--- config.mk ---
export PLATFORM = ihp-sg13g2
export DESIGN_NAME = toy_cpu_flat
export DESIGN_NICKNAME = d
export VERILOG_FILES = /design/src/rtl/toy_pkg.sv /design/src/rtl/toy_cpu_if.sv /design/src/rtl/toy_alu.sv /design/src/rtl/toy_cpu.sv /design/src/flat_wrapper.sv
export SDC_FILE = /design/constraint.sdc
export NUM_CORES = 1
export LEC_CHECK = 0
export CAP_MARGIN = 30
export CELL_PAD_IN_SITES_DETAIL_PLACEMENT = 1
export CELL_PAD_IN_SITES_GLOBAL_PLACEMENT = 1
export CORE_MARGIN = 25
export CORE_UTILIZATION = 45
export DETAILED_ROUTE_END_ITERATION = 7
export DONT_BUFFER_PORTS = 1
export PLACE_DENSITY_LB_ADDON = 0.1
export REMOVE_ABC_BUFFERS = 1
export SLEW_MARGIN = 20
export SYNTH_ARGS = -nofsm -noshare
export SYNTH_HDL_FRONTEND = slang
export SYNTH_SLANG_ARGS = --single-unit
--- constraint.sdc ---
create_clock -name clk -period 1.8 [get_ports clk]
set_input_delay 0.27 -clock clk [delete_from_list [all_inputs] [get_ports clk]]
set_output_delay 0.27 -clock clk [all_outputs]
set_load 0.01 [all_outputs]
--- src/rtl/toy_pkg.sv ---
// ----------------------------------------------------------------------------
// toy_pkg: shared definitions for the toy accumulator CPU.
//   - state_t     : one-hot control FSM encoding (bit i == debug line s<i>)
//   - OP_*        : opcode constants
//   - is_two_byte : true for opcodes that carry an immediate byte
// ----------------------------------------------------------------------------
package toy_pkg;

    typedef enum logic [5:0] {
        S_IDLE     = 6'b000001,
        S_FETCH    = 6'b000010,
        S_DECODE   = 6'b000100,
        S_OPERAND  = 6'b001000,
        S_EXECUTE  = 6'b010000,
        S_COMPLETE = 6'b100000
    } state_t;

    localparam logic [7:0] OP_LDI  = 8'h01;
    localparam logic [7:0] OP_ADDI = 8'h02;
    localparam logic [7:0] OP_OUT  = 8'h04;
    localparam logic [7:0] OP_ANDI = 8'h08;
    localparam logic [7:0] OP_SUBI = 8'h10;
    localparam logic [7:0] OP_ORI  = 8'h20;

    function automatic logic is_two_byte(input logic [7:0] opcode);
        case (opcode)
            OP_LDI, OP_ADDI, OP_ANDI, OP_SUBI, OP_ORI: is_two_byte = 1'b1;
            default:                                   is_two_byte = 1'b0;
        endcase
    endfunction

endpackage

--- src/rtl/toy_cpu_if.sv ---
// ----------------------------------------------------------------------------
// toy_cpu_if: byte-wide memory bus between the CPU and its memory/stimulus.
//   addr   : memory address              (master -> slave)
//   d_out  : write data, mirrors ACC     (master -> slave)
//   mem_en : bus cycle active            (master -> slave)
//   rorw   : 1 = read, 0 = write         (master -> slave)
//   d_in   : read data                   (slave  -> master)
// ----------------------------------------------------------------------------
interface toy_cpu_if;
    logic [7:0] addr;
    logic [7:0] d_out;
    logic [7:0] d_in;
    logic       mem_en;
    logic       rorw;

    modport master (output addr, d_out, mem_en, rorw, input  d_in);
    modport slave  (input  addr, d_out, mem_en, rorw, output d_in);
endinterface

--- src/rtl/toy_alu.sv ---
// ----------------------------------------------------------------------------
// toy_alu: combinational 8-bit ALU for the immediate-operand instructions.
//   op : opcode (IR)   a : accumulator   b : immediate operand
//   y  : new accumulator value; non-ALU opcodes pass a through unchanged.
// ----------------------------------------------------------------------------
module toy_alu
    import toy_pkg::*;
(
    input  logic [7:0] op,
    input  logic [7:0] a,
    input  logic [7:0] b,
    output logic [7:0] y
);

    always_comb begin
        // NOTE: y gets a default before the case so no path leaves it unassigned (no latch).
        y = a;
        case (op)
            OP_LDI:  y = b;
            OP_ADDI: y = a + b;
            OP_ANDI: y = a & b;
            OP_SUBI: y = a - b;
            OP_ORI:  y = a | b;
            default: y = a;
        endcase
    end

endmodule

--- src/rtl/toy_cpu.sv ---
// ----------------------------------------------------------------------------
// toy_cpu: minimal 8-bit accumulator processor.
//   clk     : system clock, rising edge
//   reset   : synchronous, active-high; abandons any instruction in flight
//   bus     : toy_cpu_if master (addr, d_out, mem_en, rorw out; d_in in)
//   s0..s5  : one-hot FSM state for debug/LEDs
// Instruction flow: S1 fetch opcode, S2 decode (PC+1), optional S3 read
// immediate and S4 execute (PC+1, ACC update), S5 complete (OUT write).
// All outputs derive from registers only; d_in feeds registers exclusively.
// ----------------------------------------------------------------------------
module toy_cpu
    import toy_pkg::*;
#(
    parameter logic [7:0] OUT_ADDR = 8'hFF,
    parameter logic [7:0] RESET_PC = 8'h00
) (
    input  logic       clk,
    input  logic       reset,
    toy_cpu_if.master  bus,
    output logic       s0,
    output logic       s1,
    output logic       s2,
    output logic       s3,
    output logic       s4,
    output logic       s5
);

    state_t     state, state_next;
    logic [7:0] pc, ir, acc, operand;
    logic [7:0] alu_y;
    logic [7:0] addr;
    logic       mem_en, rorw;

    toy_alu u_alu (
        .op (ir),
        .a  (acc),
        .b  (operand),
        .y  (alu_y)
    );

    // State register
    always_ff @(posedge clk) begin
        // NOTE: sequential state uses non-blocking (<=) so every register samples pre-edge values.
        if (reset) state <= S_IDLE;
        else       state <= state_next;
    end

    // Datapath registers; each is written only in the state that owns it.
    always_ff @(posedge clk) begin
        if (reset) begin
            pc      <= RESET_PC;
            ir      <= 8'h00;
            acc     <= 8'h00;
            operand <= 8'h00;
        end else begin
            case (state)
                S_FETCH:   ir      <= bus.d_in;
                S_DECODE:  pc      <= pc + 8'd1;
                S_OPERAND: operand <= bus.d_in;
                S_EXECUTE: begin
                    pc  <= pc + 8'd1;
                    acc <= alu_y;
                end
                default: ;
            endcase
        end
    end

    // Next-state and bus decode
    always_comb begin
        state_next = state;
        addr       = pc;
        mem_en     = 1'b0;
        rorw       = 1'b1;
        case (state)
            S_IDLE:     state_next = S_FETCH;
            S_FETCH: begin
                mem_en     = 1'b1;
                state_next = S_DECODE;
            end
            S_DECODE:   state_next = is_two_byte(ir) ? S_OPERAND : S_COMPLETE;
            S_OPERAND: begin
                mem_en     = 1'b1;
                state_next = S_EXECUTE;
            end
            S_EXECUTE:  state_next = S_COMPLETE;
            S_COMPLETE: begin
                if (ir == OP_OUT) begin
                    addr   = OUT_ADDR;
                    mem_en = 1'b1;
                    rorw   = 1'b0;
                end
                state_next = S_FETCH;
            end
            // Unreachable encodings recover through IDLE.
            default:    state_next = S_IDLE;
        endcase
    end

    assign bus.addr   = addr;
    assign bus.mem_en = mem_en;
    assign bus.rorw   = rorw;
    assign bus.d_out  = acc;

    assign {s5, s4, s3, s2, s1, s0} = state;

endmodule

--- src/flat_wrapper.sv ---
// flat-port wrapper written by rule: the top's interface ports become plain ports
module toy_cpu_flat import toy_pkg::*;
#(
    parameter logic [7:0] OUT_ADDR = 8'hFF,
    parameter logic [7:0] RESET_PC = 8'h00
)
  (clk, reset, s0, s1, s2, s3, s4, s5, bus_addr, bus_d_out, bus_mem_en, bus_rorw, bus_d_in);
  toy_cpu_if bus_i ();
  input  logic clk;
  input  logic reset;
  output logic s0;
  output logic s1;
  output logic s2;
  output logic s3;
  output logic s4;
  output logic s5;
  output wire logic [$bits(bus_i.addr)-1:0] bus_addr;
  output wire logic [$bits(bus_i.d_out)-1:0] bus_d_out;
  output wire logic [$bits(bus_i.mem_en)-1:0] bus_mem_en;
  output wire logic [$bits(bus_i.rorw)-1:0] bus_rorw;
  input wire logic [$bits(bus_i.d_in)-1:0] bus_d_in;
  assign bus_addr = bus_i.addr;
  assign bus_d_out = bus_i.d_out;
  assign bus_mem_en = bus_i.mem_en;
  assign bus_rorw = bus_i.rorw;
  assign bus_i.d_in = bus_d_in;
  toy_cpu #(.OUT_ADDR(OUT_ADDR), .RESET_PC(RESET_PC)) u_core (.clk(clk), .reset(reset), .bus(bus_i), .s0(s0), .s1(s1), .s2(s2), .s3(s3), .s4(s4), .s5(s5));
endmodule
After elaboration in Yosys (flattened, before gate mapping)
Cells that the tools add are included.
{ "word_totals": {"regBits": 38, "inputBits": 10, "out_inout_bits": 24, "elab_cells": 39} }
{ "classes": {"addsub": 3, "eq_ne": 12, "muxes": 11, "n_bitwise": 2, "n_reduce_logical": 6} }
{ "ops": {"columns": ["operator", "count"], "rows": [
  ["$pmux W8 S5", 1],
  ["$pmux W6 S5", 1],
  ["$mux W8", 2],
  ["$add A8 B1 Y8 const B", 1],
  ["$add A8 B8 Y8", 1],
  ["$and A8 B8 Y8", 1],
  ["$eq A8 B1 Y1 const B", 1],
  ["$eq A8 B2 Y1 const B", 1],
  ["$eq A8 B3 Y1 const B", 1],
  ["$eq A8 B4 Y1 const B", 1],
  ["$eq A8 B5 Y1 const B", 1],
  ["$eq A8 B6 Y1 const B", 1],
  ["$or A8 B8 Y8", 1],
  ["$sub A8 B8 Y8", 1],
  ["$eq A6 B1 Y1 const B", 1],
  ["$eq A6 B2 Y1 const B", 1],
  ["$eq A6 B3 Y1 const B", 1],
  ["$eq A6 B4 Y1 const B", 1],
  ["$eq A6 B5 Y1 const B", 1],
  ["$eq A6 B6 Y1 const B", 1],
  ["$mux W6", 1],
  ["$reduce_or A2 Y1", 3],
  ["$mux W1", 5],
  ["$reduce_bool A5 Y1", 1],
  ["3 further kinds", 3]
]} }

Depth between registers and ports, before layout
Gate-level depths: netlist of the first run.
{ "depth": {"depth_word": 6, "ltp_mapped": 12} }

Cells and area by module
A second synthesis of the first run with hierarchy kept.
{ "unflattened": {"hier_cells": 330, "area_unflattened_um2": 4813.3} }
{ "by_module_without_submodules": {"columns": ["mod", "instances", "cells_each", "area_per_inst_um2", "seq_area_each_um2"], "rows": [
  ["toy_cpu", 1, 202, 3469.1, 1861.6],
  ["toy_alu", 1, 128, 1344.2, 0.0]
]} }

Worst setup path after synthesis of the first run
Ideal clock, no wire load.
{ "synth_timing": {"path_kind": "reg2reg", "from": "reg u_core.ir[0]", "to": "reg u_core.acc[6] (netlist: u_core.bus.d_out[6])", "setup_ns": 0.121, "arrival_time_ns": 1.601, "required_time_ns": 1.679, "path_slack_ns": 0.078, "path_stages_with_launch": 11, "n_path_buf": 1, "path_cell_list": "dfrbpq_1 > buf_8 > or3_2 > nor4_2 > mux2_2 > a21o_2 > o21ai_1 > nand3_1 > a22oi_1 > mux2_1 > nand3_1"} }
{ "synth_via": {"elab_chain_len": 3, "elab_cells_between_ends": 8, "cone_classes": "5 x eq/ne; 1 x mux; 2 x reduce/logical"} }
{ "synth_lines": {"columns": ["element", "line", "text"], "rows": [
  ["start: declaration", "toy_cpu.sv:29", "logic [7:0] pc, ir, acc, operand;"],
  ["start signal: assignment", "toy_cpu.sv:57", "S_FETCH: ir <= bus.d_in;"],
  ["$eq A8 B1 Y1 (tied with other cells)", "toy_alu.sv:18", "case (op)"],
  ["$reduce_bool A5 Y1 (no line)", null, null],
  ["$reduce_and A2 Y1 (no line)", null, null],
  ["end signal: assignment", "toy_cpu.sv:62", "acc <= alu_y;"],
  ["end: declaration", "toy_cpu.sv:29", null]
]} }
Parallel ways exist; a longest one is shown, timed or not.
A chain may end at the register's enable or synchronous reset.

Final worst setup path of the first run
{ "layout_timing": {"from": "reg u_core.ir[3]", "to": "reg u_core.acc[6] (netlist: u_core.bus.d_out[6])"} }
The elaborated chain is that of the path after synthesis.

==> results of run 1 <==
==> cell type report <==
class / instances / area share (%)
sequential: 38 / 30.9
clock inverter: 2 / 0.180
timing repair buffer: 61 / 7.96
inverter: 16 / 1.44
clock buffer: 9 / 2.16
tie: 38 / 4.55
multi-input combinational: 326 / 52.8
==> cells in the final DEF (no fill, tap or decap), types with 2 or more instances in the layout <==
| master | instances |
|---|---|
| nand2_1 | 60 |
| buf_1 | 50 |
| a21oi_1 | 45 |
| nor2_1 | 38 |
| tiehi | 38 |
| dfrbpq_1 | 31 |
| o21ai_1 | 24 |
| nand3_1 | 22 |
| nor3_1 | 18 |
| inv_1 | 18 |
| nand2b_1 | 13 |
| xnor2_1 | 12 |
| and2_1 | 10 |
| xor2_1 | 10 |
| buf_4 | 10 |
| buf_2 | 9 |
| nor2b_1 | 8 |
| dfrbpq_2 | 7 |
| nand4_1 | 6 |
| a21o_1 | 6 |
| a221oi_1 | 6 |
| a22oi_1 | 6 |
| or2_1 | 5 |
| nor4_2 | 5 |
| or3_1 | 5 |
| nor4_1 | 3 |
| or2_2 | 3 |
| mux2_2 | 3 |
| a21oi_2 | 3 |
| or4_1 | 3 |
| nor3_2 | 2 |
| mux2_1 | 2 |
| and4_1 | 2 |
==> path summary, 6_finish.rpt <==
check | startpoint | endpoint | slack [ps] | depth (start not counted)
setup / recovery | u_core.ir[3] | u_core.bus.d_out[6] | 50 | 9
hold reg to reg | u_core.ir[7] | u_core.ir[7] | 320 | 2
hold / removal | reset | u_core.bus.d_out[2] | 90 | 1
setup reg to reg | u_core.ir[3] | u_core.bus.d_out[6] | 50 | 9
==> cell families (layout without fill, tap and decap cells) <==
group,count (synthesis),in the layout
and+or+nand+nor,208,208
AOI/OAI and AO/OA,91,91
buffers and inverters,55,88
DFF,38,38
xor gates and xnor gates,22,22
muxes,5,5
other,1,38
==> repair_timing <==
item | in CTS | in global routing
pin swaps | 0 | 15
setup endpoints to repair | 7 | 18
setup buffers | 1 | 15
gates resized for setup | 1 | 23
==> sequential cells by signal (all words and copies together), names as in the netlist <==
| name | flops |
|---|---|
| u_core.bus.d_out | 8 |
| u_core.state | 6 |
| u_core.pc | 8 |
| u_core.ir | 8 |
| u_core.operand | 8 |
==> power by group through the flow <==
| stage | clock network [W] | registers (W) | logic [W] |
|---|---|---|---|
| CTS | 0.000407 | 0.00117 | 0.000170 |
| floorplan | 0 | 0.00119 | 0.000105 |
| finish | 0.000391 | 0.00117 | 0.000181 |
| global placement | 0 | 0.00119 | 0.000166 |
| global route | 0.000443 | 0.00117 | 0.000204 |
| detailed placement | 0 | 0.00119 | 0.000170 |
==> metal layers <==
| metal | global-route usage (%) | routed length, um |
|---|---|---|
| Metal5 | 0 | 0 |
| Metal4 | 0 | 211 |
| Metal3 | 9.76 | 5330 |
| Metal2 | 18.3 | 7250 |
==> per-stage QoR <==
step           TNS, ps  instance area (um2)  setup slack, ps  hold slack, ps
4_1_cts              0                 5860             36.4            96.5
5_1_grt           -491                 6060             -102            76.4
3_3_place_gp         0                 5710             63.7             306
3_5_place_dp         0                 5710             53.5             313
6_report             0                 6060             45.5            91.4
2_1_floorplan     -290                 5380             -123             288
==> impl_metrics.py, run 1 <==
metrics = {
    "detailed_routing": {
        "drt_iter0_markers": 146,
        "drtAntennaViolNets": 0,
        "drt-vias-per-instance": 5.94,
        "vias": 2913,
        "drtPass1Iterations": 6,
        "drcViolationCount": 0,
        "route.detailed.wl_per_inst_um": 26.1,
        "route.final.wire_length_um": 12800,
    },
    "global_route": {
        "grt_start_max_net_pins": 38,
        "grt_antenna_before_repair": 0,
        "grt_pass1_wl_um": 20100,
        "grt_overflow_total": 0,
        "first_global_vias": 3035,
        "grt_overall_usage_pct": 6.76,
    },
    "yosys": {
        "largest_family_of_logic_cells_by_synthesized_area": "simple AND/OR/NAND/NOR gates",
        "synth-compound-area-share_pct": 16.1,
        "ys_ff_latch": 38,
        "post-synth-top-count-cell": "nand2_1",
        "fraction_of_the_yosys_area_taken_by_sequential_cells_pct": 33.3,
        "muxShareOfSynthArea_pct": 1.72,
        "netlist_instances": 420,
        "syn-mean-instance-area_um2": 13.3,
        "synth_ff_type": "dfrbpq_1",
        "synth-warning-count": 1,
        "synthXorXnorAreaFrac_pct": 5.72,
        "synth.cell_area_um2": 5580,
        "synth.cells.most_frequent": "nand2_1, a21oi_1, dfrbpq_1, nor2_1, o21ai_1",
        "biggest_area_consumer_among_synthesized_cells": "dfrbpq_1",
        "ys_types": 36,
        "synth_area_leaders": "dfrbpq_1, nand2_1, a21oi_1, nor2_1, buf_8",
        "synth_largest_type_area_fraction_pct": 33.3,
        "synth_simple_gate_area_share_pct": 33.1,
    },
    "power": {
        "p_int_w": 0.00142,
        "power.share.combinational_pct": 10.4,
        "power_switching_w": 0.000327,
        "seq_power_share_pct": 67.2,
        "sw_frac_of_total_pct": 18.7,
        "power_per_cell_area_nw_per_um2": 288,
        "power.leakage_nw": 344,
        "clkPwrFrac_pct": 22.4,
        "irDropWorstVdd_mv": 4.71,
        "sum_of_internal_switching_and_leakage_power_w": 0.00175,
    },
    "placement": {
        "finalWeightedCongestion": 0.471,
        "detailedPlacementHpwl_um": 9960,
        "placedCellCount": 463,
        "place.port_buffers": 0,
    },
    "cells_and_area": {
        "sequential_cell_area_um2": 1870,
        "finalCoreUtilization_pct": 49.9,
        "fill_cells": 938,
        "nets": 500,
        "diodes": 0,
        "area_of_the_multi_input_gates_um2": 3200,
        "post_route_cells_drive_above_1_share_pct": 9.59,
        "instances_no_fill": 490,
        "area.growth.synth_to_final_pct": 8.58,
    },
    "floorplanning": {
        "die_area_um2": 26000,
        "rows": 29,
        "coreArea_um2": 12200,
        "die_h_um": 161,
        "design.portCount": 34,
        "effective_utilization_at_floorplan_pct": 45.9,
        "tap_cell_count": 0,
        "fp.dieW_um": 161,
    },
    "clock_network": {
        "cts_root_buffer": "buf_4",
        "cts_tree": "built",
        "clkSlewWorstSetupHoldPaths_ps": 50,
        "clock_sink_count": 38,
        "cts.htree.levels": 3,
        "cts_hold_buffers": 0,
        "cts_inserted_buffers": 9,
        "cts_max_path_buffers": 2,
        "worst_skew_late_latency_ps": 230,
    },
    "timing": {
        "grt_setup_unrepaired": "yes",
        "fmax_ghz": 0.570,
        "min_period_over_period_pct": 97.5,
        "report.final.hold_viol_count": 0,
        "worst_slew_pin_slew_ps": 337,
        "skew_ps": 6.67,
        "final.min_clock_period_ps": 1750,
        "setup_violations": 0,
        "fanout_violations": 0,
        "timing.final.max_slew_violations": 0,
        "slew-limit-headroom_pct": 86.5,
    },
    "setup_path": {
        "critical-path-slowest-cell": "mux2_2",
        "crit_path_start_kind": "register",
        "ordered_cell_list_for_the_critical_path": "or3_2 > nor4_2 > mux2_2 > a21o_2 > o21ai_1 > nand3_1 > a22oi_1 > mux2_1 > nand3_1",
        "critical_path.most_common_cell": "nand3_1",
        "worstSetupEndpointType": "register",
        "critical_path_peak_fanout": 3,
        "worstPathBufferInverterCount": 0,
        "arrival_ps": 1860,
        "critical-path-max-stage-delay_ps": 230,
        "worst-setup-path-type": "reg2reg",
        "crit_required_ps": 1910,
        "cp_top_family": "simple AND/OR/NAND/NOR gates",
    },
    "job": {
        "max_cap_viol_count": 0,
    },
    "outcome": {
        "run_status": "finished clean",
    },
    "hold_path": {
        "min-delay-path-class": "in2reg",
    },
}
No activity file was read; power rests on OpenSTA's default activity.
==> inputs of run 2 (changes only) <==
--- a/config.mk
+++ b/config.mk
@@ -12,7 +12,7 @@
 export CORE_UTILIZATION = 45
 export DETAILED_ROUTE_END_ITERATION = 7
 export DONT_BUFFER_PORTS = 1
-export PLACE_DENSITY_LB_ADDON = 0.1
+export PLACE_DENSITY_LB_ADDON = 0.3
 export REMOVE_ABC_BUFFERS = 1
 export SLEW_MARGIN = 20
 export SYNTH_ARGS = -nofsm -noshare
==> run 2 against run 1 <==
Effect of this change:
- non-clock buffer count up 2
- critical path depth grew 1
- first-iteration DRC count is 23% higher
- sequential share of layout area decreased by 0.11 points
- highest routed layer is now Metal5
- register-to-register slack worse by 40 ps
- setup slack got worse by 41 ps
==> impl_metrics.py, run 2 (synthesis gave the netlist of run 1 again) <==
metrics = {
    "power": {
        "power_per_cell_area_nw_per_um2": 287,
        "irDropWorstVdd_mv": 3.68,
        "power.leakage_nw": 348,
    },
    "global_route": {
        "grt_overflow_total": 0,
        "grt_start_max_net_pins": 38,
        "grt_overall_usage_pct": 6.60,
        "grt_antenna_before_repair": 0,
        "grt_pass1_wl_um": 19900,
        "first_global_vias": 3143,
    },
    "placement": {
        "place.port_buffers": 0,
        "dp_slack_ps": 23.9,
        "finalWeightedCongestion": 0.488,
        "detailedPlacementHpwl_um": 9810,
    },
    "clock_network": {
        "clkSlewWorstSetupHoldPaths_ps": 50,
        "cts_root_buffer": "buf_4",
        "clock_sink_count": 38,
        "worst_skew_late_latency_ps": 230,
        "cts.htree.levels": 3,
        "cts_hold_buffers": 0,
        "cts_inserted_buffers": 9,
        "cts_max_path_buffers": 2,
        "cts_tree": "built",
    },
    "detailed_routing": {
        "drt-vias-per-instance": 6.02,
        "drtAntennaViolNets": 0,
        "drtPass1Iterations": 4,
        "drcViolationCount": 0,
        "drt_iter0_markers": 180,
        "route.final.wire_length_um": 12500,
        "route.detailed.wl_per_inst_um": 25.5,
        "vias": 2963,
    },
    "timing": {
        "fanout_violations": 0,
        "grt_setup_unrepaired": "yes",
        "timing.final.max_slew_violations": 0,
        "min_period_over_period_pct": 99.8,
        "worst_slew_pin_slew_ps": 358,
        "postLayoutSetupSlackWorst_ps": 4.08,
        "fmax_ghz": 0.557,
        "final.min_clock_period_ps": 1800,
        "timing.setup.tns_ps": 0,
        "skew_ps": 10.1,
        "slew-limit-headroom_pct": 85.7,
        "report.final.hold_viol_count": 0,
        "setup_violations": 0,
    },
    "setup_path": {
        "worstSetupEndpointType": "register",
        "cp_top_family": "simple AND/OR/NAND/NOR gates",
        "critical_path_peak_fanout": 4,
        "worstPathBufferInverterCount": 1,
        "worst-setup-path-type": "reg2reg",
        "crit_path_start_kind": "register",
        "crit_required_ps": 1920,
        "critical-path-max-stage-delay_ps": 220,
        "critical-path-slowest-cell": "mux2_2",
        "arrival_ps": 1910,
        "ordered_cell_list_for_the_critical_path": "or3_2 > nor4_2 > mux2_2 > a21o_2 > o21ai_1 > nand3_1 > buf_1 > a221oi_1 > or2_1 > a21oi_1",
    },
    "cells_and_area": {
        "diodes": 0,
        "nets": 502,
        "area.growth.synth_to_final_pct": 8.74,
        "sequential_cell_area_um2": 1870,
        "fill_cells": 920,
        "post_route_cells_drive_above_1_share_pct": 9.35,
        "layout.cells.most_common_list": "nand2_1, buf_1, a21oi_1",
        "area_of_the_multi_input_gates_um2": 3190,
        "most_frequent_standard_cell_in_the_layout_excluding_fill_and_tap_cells": "nand2_1",
        "finalCoreUtilization_pct": 49.9,
    },
    "floorplanning": {
        "effective_utilization_at_floorplan_pct": 45.9,
        "die_area_um2": 26000,
        "coreArea_um2": 12200,
        "fp.dieW_um": 161,
        "rows": 29,
        "design.portCount": 34,
        "tap_cell_count": 0,
        "die_h_um": 161,
    },
    "job": {
        "max_cap_viol_count": 0,
    },
    "hold_path": {
        "min-delay-path-class": "in2reg",
    },
    "outcome": {
        "run_status": "finished clean",
    },
}
run 2: cell count changes in the layout (fill, tap and decap cells not counted):
| cell | delta |
|---|---|
| dfrbpq_1 | +2 |
| dfrbpq_2 | -2 |
| buf_2 | +1 |
| buf_4 | +1 |
| nor4_1 | +1 |
| nor4_2 | -1 |
run 2: layer usage:
layer	vias to the layer above	global-route usage [%]	wire (um)
Metal1	1560	-	-
Metal2	1352	16.7	6930
Metal3	49	10.3	5320
Metal4	2	0.0521	250
Metal5	-	0	26
run 2: metrics by stage:
| step | cells | total power, W | hold WS, ps | area (um2) |
|---|---|---|---|---|
| 2_1_floorplan | 418 | 0.00130 | 288 | 5380 |
| 3_3_place_gp | 462 | 0.00135 | 305 | 5710 |
| 3_5_place_dp | 462 | 0.00136 | 317 | 5710 |
| 4_1_cts | 473 | 0.00175 | 95.3 | 5850 |
| 5_1_grt | 492 | 0.00182 | 62.1 | 6070 |
| 6_report | 492 | 0.00175 | 87.9 | 6070 |
run 2: final timing paths:
path                            cells past startpoint          from  slack, ps                   to
worst max-delay path                               10  u_core.ir[2]          4  u_core.bus.d_out[7]
worst min-delay path                                1         reset         90         u_core.ir[5]
worst max register to register                     10  u_core.ir[2]          4  u_core.bus.d_out[7]
worst min register to register                      2  u_core.ir[7]        320         u_core.ir[7]
run 2: layout make-up:
type	count	share of cell area (%)
multi-input cells	326	52.5
clock buffers	9	2.15
inverters	16	1.43
flip-flops and latches	38	30.8
tie cells	38	4.54
repair buffers	63	8.34
clock inverters	2	0.179
run 2: what timing repair did:
| action | CTS | global route |
|---|---|---|
| setup buffers | 0 | 19 |
| gates resized for setup | 0 | 20 |
| endpoints found under the setup margin | 0 | 13 |
run 2: power by group:
group	switching (W)	internal [W]
Combinational	0.000117	0.0000652
Sequential	0.00000907	0.00116
Clock	0.000203	0.000187
Total	0.000329	0.00142
==> inputs of run 3 (changes only) <==
--- a/config.mk
+++ b/config.mk
@@ -9,7 +9,7 @@
 export CELL_PAD_IN_SITES_DETAIL_PLACEMENT = 1
 export CELL_PAD_IN_SITES_GLOBAL_PLACEMENT = 1
 export CORE_MARGIN = 25
-export CORE_UTILIZATION = 45
+export CORE_UTILIZATION = 28
 export DETAILED_ROUTE_END_ITERATION = 7
 export DONT_BUFFER_PORTS = 1
 export PLACE_DENSITY_LB_ADDON = 0.3
==> run 3 against run 2 <==
Effect of this change:
- clock skew down 7.4 ps
- first-iteration DRC count is 32% lower
- final area up 0.39%
- combinational power is essentially flat
- critical path type unchanged
==> impl_metrics.py, run 3 (synthesis gave the netlist of run 1 again) <==
metrics = {
    "setup_path": {
        "crit_required_ps": 1850,
        "r2r_setup_slk_ps": 50,
        "ordered_cell_list_for_the_critical_path": "or3_2 > nor4_2 > mux2_2 > a21o_2 > o21ai_1 > nand3_1 > a221oi_1 > or2_1 > a21oi_2",
        "critical-path-max-stage-delay_ps": 220,
        "critical-path-slowest-cell": "mux2_2",
        "critical_path_peak_fanout": 4,
        "worstSetupEndpointType": "register",
        "critical_path.reg2reg.startpoint": "u_core.ir[0]",
        "worst_r2r_endpoint": "u_core.bus.d_out[7]",
        "arrival_ps": 1800,
        "crit_path_start_kind": "register",
        "worst-setup-path-type": "reg2reg",
        "worst_case_reg_to_reg_path_depth": 9,
    },
    "timing": {
        "postLayoutSetupSlackWorst_ps": 53.7,
        "final.min_clock_period_ps": 1750,
        "fanout_violations": 0,
        "report.final.hold_viol_count": 0,
        "grt_setup_unrepaired": "yes",
        "fmax_ghz": 0.573,
        "slew-limit-headroom_pct": 85.9,
        "min_period_over_period_pct": 97.0,
        "timing.setup.tns_ps": 0,
        "timing.final.max_slew_violations": 0,
        "worst_slew_pin_slew_ps": 353,
        "setup_violations": 0,
        "skew_ps": 2.73,
    },
    "clock_network": {
        "clkSlewWorstSetupHoldPaths_ps": 30,
        "cts.htree.levels": 3,
        "clock_sink_count": 38,
        "cts_inserted_buffers": 9,
        "cts_tree": "built",
        "worst_skew_late_latency_ps": 170,
        "cts_root_buffer": "buf_8",
        "cts_max_path_buffers": 2,
        "cts_hold_buffers": 0,
    },
    "detailed_routing": {
        "dr_wl_metal3_um": 5830,
        "route.layer.metal2.wl_um": 6710,
        "drt_iter0_markers": 123,
        "route.final.wire_length_um": 12800,
        "route.detailed.wl_per_inst_um": 26.4,
        "drt-vias-per-instance": 5.99,
        "drtPass1Iterations": 4,
        "drtAntennaViolNets": 0,
        "drcViolationCount": 0,
        "vias": 2904,
        "dr_wl_metal4_um": 283,
    },
    "placement": {
        "dp_slack_ps": 6.46,
        "place.port_buffers": 0,
        "finalWeightedCongestion": 0.498,
        "placement.cell_area_um2": 5720,
        "placedCellCount": 464,
        "detailedPlacementHpwl_um": 10000,
    },
    "cells_and_area": {
        "layout.cells.most_common_list": "nand2_1, buf_1, a21oi_1",
        "most_frequent_standard_cell_in_the_layout_excluding_fill_and_tap_cells": "nand2_1",
        "fin_area_um2": 6090,
        "diodes": 0,
        "instances_no_fill": 485,
        "post_route_cells_drive_above_1_share_pct": 8.45,
        "nets": 495,
        "area.growth.synth_to_final_pct": 9.16,
        "fill_cells": 1465,
        "sequential_cell_area_um2": 1870,
        "area_of_the_multi_input_gates_um2": 3180,
        "finalCoreUtilization_pct": 31.8,
    },
    "floorplanning": {
        "die_h_um": 191,
        "fp.dieW_um": 191,
        "tap_cell_count": 0,
        "rows": 36,
        "die_area_um2": 36600,
        "design.portCount": 34,
        "coreArea_um2": 19100,
        "effective_utilization_at_floorplan_pct": 29.2,
    },
    "power": {
        "power.leakage_nw": 785,
        "irDropWorstVdd_mv": 4.48,
        "power_per_cell_area_nw_per_um2": 326,
    },
    "hold_path": {
        "worst_hold_path.endpoint": "u_core.operand[6]",
        "min-delay-path-class": "in2reg",
        "worstHoldPathCells": 1,
        "hold_path.startpoint": "reset",
    },
    "global_route": {
        "grt_overflow_total": 0,
        "grt_start_max_net_pins": 38,
        "grt_overall_usage_pct": 4.87,
        "grt_pass1_wl_um": 20200,
        "grt_antenna_before_repair": 0,
        "first_global_vias": 3013,
    },
    "job": {
        "max_cap_viol_count": 0,
    },
    "outcome": {
        "run_status": "finished clean",
    },
}
[run 3: cell types whose count changed in the layout (fill, tap and decap cells not counted), sizes merged]
| cell | previous run | this run |
|---|---|---|
| buf | 72 | 65 |
[run 3: worst max-delay path by stage]
stage,cells past startpoint,endpoint,start,slack [ps]
floorplan,9,u_core.bus.d_out[6],u_core.ir[2],-120
global placement,10,u_core.bus.d_out[6],u_core.ir[0],80
detailed placement,10,u_core.bus.d_out[7],u_core.ir[0],6
CTS,10,u_core.bus.d_out[7],u_core.ir[0],6
global route,11,u_core.bus.d_out[5],u_core.ir[6],-100
finish,9,u_core.bus.d_out[7],u_core.ir[0],50
[run 3: through the flow]
stage                     hold slack [ps]  power, W
after floorplan                       288   0.00130
after global placement                295   0.00135
after detailed placement              306   0.00136
after CTS                             155   0.00200
after global routing                  148   0.00208
final                                 150   0.00199
[run 3: routing by layer]
layer   up-vias  share of wire (%)  track usage, %
Metal4        0                2.2               0
Metal3       36                 45            7.87
Metal5        -                  0               0
Metal2     1325                 52            12.1
Metal1     1543                  -               -
[run 3: cell type report]
class	instances	area share [%]
repair buffers	56	7.44
flip-flops and latches	38	30.8
multi-input cells	326	52.2
tie cells	38	4.53
clock inverters	2	0.179
clock buffers	9	3.48
inverters	16	1.43
[run 3: power breakdown]
part           total, W  internal, W  switching, W
clock network  0.000629     0.000371      0.000258
logic          0.000180    0.0000675      0.000112
registers       0.00118      0.00117    0.00000913
total           0.00199      0.00161      0.000379
[run 3: worst max-delay path: cells and delay by family (launching register included)]
kind	cells	cell delay, ps
flops	1	190
mux	1	220
simple gates	4	650
compound gates	4	570
[run 3: what timing repair did]
item	4_1_cts	5_1_grt
endpoints found under the setup margin	2	6
setup buffers	0	10
resized for setup	1	16
pin swaps	1	11
